`src/rtl/demux_1x16.sv`:
```
// Registered 1-to-N demultiplexer (default 1-to-16).
// Routes the DATA_W-bit input to the output lane chosen by sel; every other
// lane is driven to zero. Outputs are registered, so there is exactly one
// cycle of latency and no combinational path from inputs to outputs.
//
// Ports:
//   clk      rising-edge clock
//   rst      synchronous reset, active-high (takes priority over en)
//   en       update enable; 0 holds o and sel_err
//   in       data to route
//   sel      destination lane index
//   o        N_OUT lanes; lane k = o[k*DATA_W +: DATA_W]
//   sel_err  set when the last captured sel addressed a non-existent lane
module demux_1x16 #(
  parameter int unsigned DATA_W = 1,
  parameter int unsigned N_OUT  = 16,
  parameter int unsigned SEL_W  = 4
) (
  input  logic                    clk,
  input  logic                    rst,
  input  logic                    en,
  input  logic [DATA_W-1:0]       in,
  input  logic [SEL_W-1:0]        sel,
  output logic [N_OUT*DATA_W-1:0] o,
  output logic                    sel_err
);

  logic [N_OUT*DATA_W-1:0] o_d, o_q;
  logic                    sel_err_d, sel_err_q;

  // An enabled update rebuilds all lanes from zero, so the previously
  // selected lane is cleared on the same edge the new one is loaded. A sel
  // that matches no lane leaves everything zero and raises sel_err.
  always_comb begin
    o_d       = o_q;
    sel_err_d = sel_err_q;
    if (en) begin
      o_d       = '0;
      sel_err_d = 1'b1;
      for (int unsigned k = 0; k < N_OUT; k++) begin
        if (sel == SEL_W'(k)) begin
          o_d[k*DATA_W +: DATA_W] = in;
          sel_err_d               = 1'b0;
        end
      end
    end
  end

  always_ff @(posedge clk) begin
    if (rst) begin
      o_q       <= '0;
      sel_err_q <= 1'b0;
    end else begin
      o_q       <= o_d;
      sel_err_q <= sel_err_d;
    end
  end

  assign o       = o_q;
  assign sel_err = sel_err_q;

endmodule

```
`config.mk`:
```
export PLATFORM = asap7
export DESIGN_NAME = demux_1x16
export DESIGN_NICKNAME = d
export VERILOG_FILES = /design/src/rtl/demux_1x16.sv
export SDC_FILE = /design/constraint.sdc
export NUM_CORES = 1
export LEC_CHECK = 0
export ABC_CLOCK_PERIOD_IN_PS = 103
export BUFFER_PORTS_ARGS = -buffer_cell BUFx2_ASAP7_75t_R
export CAP_MARGIN = 20
export CORE_MARGIN = 2.5
export CORE_UTILIZATION = 45
export CORNER = BC
export DETAILED_ROUTE_END_ITERATION = 6
export GPL_TIMING_DRIVEN = 0
export PLACE_DENSITY = 0.75
export SETUP_SLACK_MARGIN = 10.0
export SLEW_MARGIN = 15
export SYNTH_ARGS = -nofsm -noshare
export SYNTH_HDL_FRONTEND = slang
export SYNTH_SLANG_ARGS = --single-unit
```
`constraint.sdc`:
```
# times in ps, capacitances in fF
create_clock -name clk -period 103 [get_ports clk]
set_clock_uncertainty 10 [all_clocks]
set_input_delay 20.6 -clock clk [delete_from_list [all_inputs] [get_ports clk]]
set_output_delay 20.6 -clock clk [all_outputs]
set_load 2 [all_outputs]
```
# After elaboration in Yosys (flattened, before gate mapping)
# Cells that the tools add are included.
[totals]
register_bits = 17
inputBits = 8
[op_classes]
n_reduce_logical = 1
eq_ne = 15
muxes = 32
[ops]
columns = ["operator", "n"]
rows = [
  ["$eq 4x4->1 const B", 8],
  ["$mux 1", 32],
  ["$eq 4x3->1 const B", 4],
  ["$eq 4x2->1 const B", 2],
  ["$eq 4x1->1 const B", 1],
  ["$logic_not 4->1", 1],
]

# Depth between registers and ports, before layout
[depth]
depth_word = 17
depth_mapped = 4

# Least setup slack after synthesis
# Ideal clock, no wire load.
[synth_timing]
kind = "in2reg"
startpoint = "input en"
endpoint = "register o_q[12], in the netlist o[12]"
slack_ps = -6.2
n_path_buf = 1
stages = 4
t_required_ps = 78.4
arrival_time_ps = 84.6
setup_time_ps = 14.6
cell_sequence = "BUFx3 -> INVx2 -> OR3x2 -> OAI21x1"
[synth_rtl]
columns = ["item", "line", "rtl"]
rows = [
  ["start, declared", "21", "input logic en,"],
  ["end signal, assigned", "51", "o_q <= '0;"],
  ["end signal, assigned", "54", "o_q <= o_d;"],
  ["end, declared", "28", "logic [N_OUT*DATA_W-1:0] o_d, o_q;"],
]

# Worst setup path after layout
[layout_timing]
startpoint = "register o_q[6], in the netlist o[6]"
endpoint = "output o[6]"
[layout_rtl]
columns = ["item", "line", "rtl"]
rows = [
  ["end, declared", "24", "output logic [N_OUT*DATA_W-1:0] o,"],
]
# No word-level cell between the ends.

==> impl_metrics.toml <==
[route]
wl_m4_um = 25
routed_via_density = 5.11
m2_length_um = 78
wl_um = 215
drc_errors = 0
route.antenna.remaining_nets = 0
drt_iter0_drc = 9
wl_m3_um = 95
wl_per_cell_um = 1.47
vias = 746
first_pass_iters = 2

[cts]
clock-root-buffer = "BUFx2"
clkSlewWorstSetupHoldPaths_ps = 21
clock_latency_ps = 32
cts_max_level = 1
numCtsBuffers = 3
clock_path_buffers = 2
post_cts.repair.setup_buffers = 0
cts_tree = "done"
cts.sinks = 16

[layout]
n_antenna_cell = 0
layout.cells.non_filler = 146
nFillCells = 115
syn2layout_area_growth_pct = 37.6
largest_reg_flops = 16
final_area_um2 = 14.1
final_nets = 123
fin_util_pct = 69.5
drive_gt1_share_pct = 38.6

[sta]
post-route-period-util_pct = 123
tightest_slew_ps = 27.7
slew_headroom_pct = 91.3
fmax_mhz = 7880
hold_violations = 0
setup_violations = 16
period_needed_ps = 127
worst_slack_ps = -23.8
rsz0062_at_grt = "true"
finalMaxSlewViolations = 0

[global_route]
grt_max_degree = 11
grt_pass1_vias = 747
grt_pass1_wl_um = 356
grtUsageTotal_pct = 2.94
grt_overflow_total = 0

[yosys]
async_reset_ff_share_pct = 0
syn_avg_cell_area_um2 = 0.122
synth_top_area_share_pct = 45.5
synth_top_area_cell = "DFFHQNx1"
ys_warn_count = 1
ys_types = 12
ys_seq_area_share_pct = 45.5
synthCells = 84
synth.area.top_cells = "DFFHQNx1, OAI21x1, OR3x1"
synth.cell_area_um2 = 10.3
syn_nets = 92
synth_seq_cells = 16
synth_flop_cell = "DFFHQNx1"
synth_common_cells = "INVx1, OR3x1, DFFHQNx1, OAI21x1"

[floorplan]
core_um2 = 20.3
die_area_um2 = 95.5
start_util_pct = 50.5
die_y_um = 9.77
rows = 16
die_w_um = 9.77
ios = 25

[placement]
place_congestion = 0.447
numPortBuffers = 21
dp_hpwl_um = 177
placed_cell_area_um2 = 13.2
dp_slack_ps = -13.5
place_inst = 137

[power_and_ir_drop]
power_density_mw_per_mm2 = 30500
p_leak_nw = 8.99
power.total_w = 0.000430
peakVddDrop_mv = 9.05

[run]
cap_viol_max_count = 0

[setup_path]
crit_arrival_ps = 96
r2r_slack_ps = 14
worstSetupStartpointType = "flip-flop"
endpoint_kind = "output pin"
crit_type = "flip-flop to output pin"
cp_max_fo = 2
crit_required_ps = 72

[outcome]
violations = "negative setup slack"
status = "finished, violations left"

[min_path]
hold_class = "input pin to flip-flop"
==> routing by layer <==
layer  vias up  GRT usage [%]  part of all wire (%)
M7           -              0                     0
M4          18           2.36                    12
M6           2              0                     0
M3          37           5.08                    44
M2         362           5.36                    36
M1         325              -                     -
M5           2           1.84                   7.0
==> final timing paths <==
check / startpoint / end / cells after the start
setup / recovery: o[6] / o[6] / 2
hold / removal: sel[1] / o[13] / 3
setup reg to reg: o[8] / o[8] / 2
hold reg to reg: o[11] / o[11] / 2
==> what timing repair did <==
action	in CTS	in global routing
hold buffers	3	2
gates resized for setup	16	0
endpoints found under the hold margin	10	2
setup endpoints to repair	16	16
==> cell usage in the layout (no fill, tap or decap) <==
cell / instances
TIELOx1: 1
DFFHQNx1: 16
BUFx3: 16
BUFx2: 15
BUFx12f: 2
INVx1: 20
OR4x2: 2
BUFx4f: 1
NAND2x1: 1
BUFx6f: 1
OAI21x1: 16
OR3x2: 6
OR3x1: 16
INVx5: 1
==> cells by family (layout without fill, tap and decap cells) <==
logic type	Yosys count	after routing	synth area share (%)
AO/OA/AOI/OAI	16	16	18.2
buffers and inverters	26	56	13.7
flip-flops	16	16	45.5
other	1	1	0.427
AND/OR/NAND/NOR	25	25	22.2
==> worst max-delay path: stages (launching register included) <==
cell and delay (ps):
DFFHQNx1 42, INVx1 7, BUFx3 14
==> where the power goes <==
| part | internal, W | switching, W |
|---|---|---|
| Sequential | 0.000235 | 0.00000107 |
| Clock | 0.0000628 | 0.0000760 |
| Combinational | 0.0000257 | 0.0000290 |
| Total | 0.000324 | 0.000106 |
==> through the flow <==
stage / hold slack [ps] / setup TNS (ps)
global placement: 29.5 / -157
floorplan: 22.0 / 0
global route: 2.40 / -431
CTS: 0.756 / -373
finish: 3.21 / -360
detailed placement: 29.8 / -166
==> area by class of cell <==
cell class	instances	area [um^2]	share of cell area [%]
clock buffer	4	0.335	2.38
multi-input combinational	41	4.20	29.8
sequential	16	4.67	33.1
tie	1	0.0437	0.310
buffer	5	0.816	5.79
inverter	21	0.977	6.93
tap	32	0.933	6.62
timing repair buffer	26	2.13	15.1
Note: power is estimated with default switching activity, not from simulation.
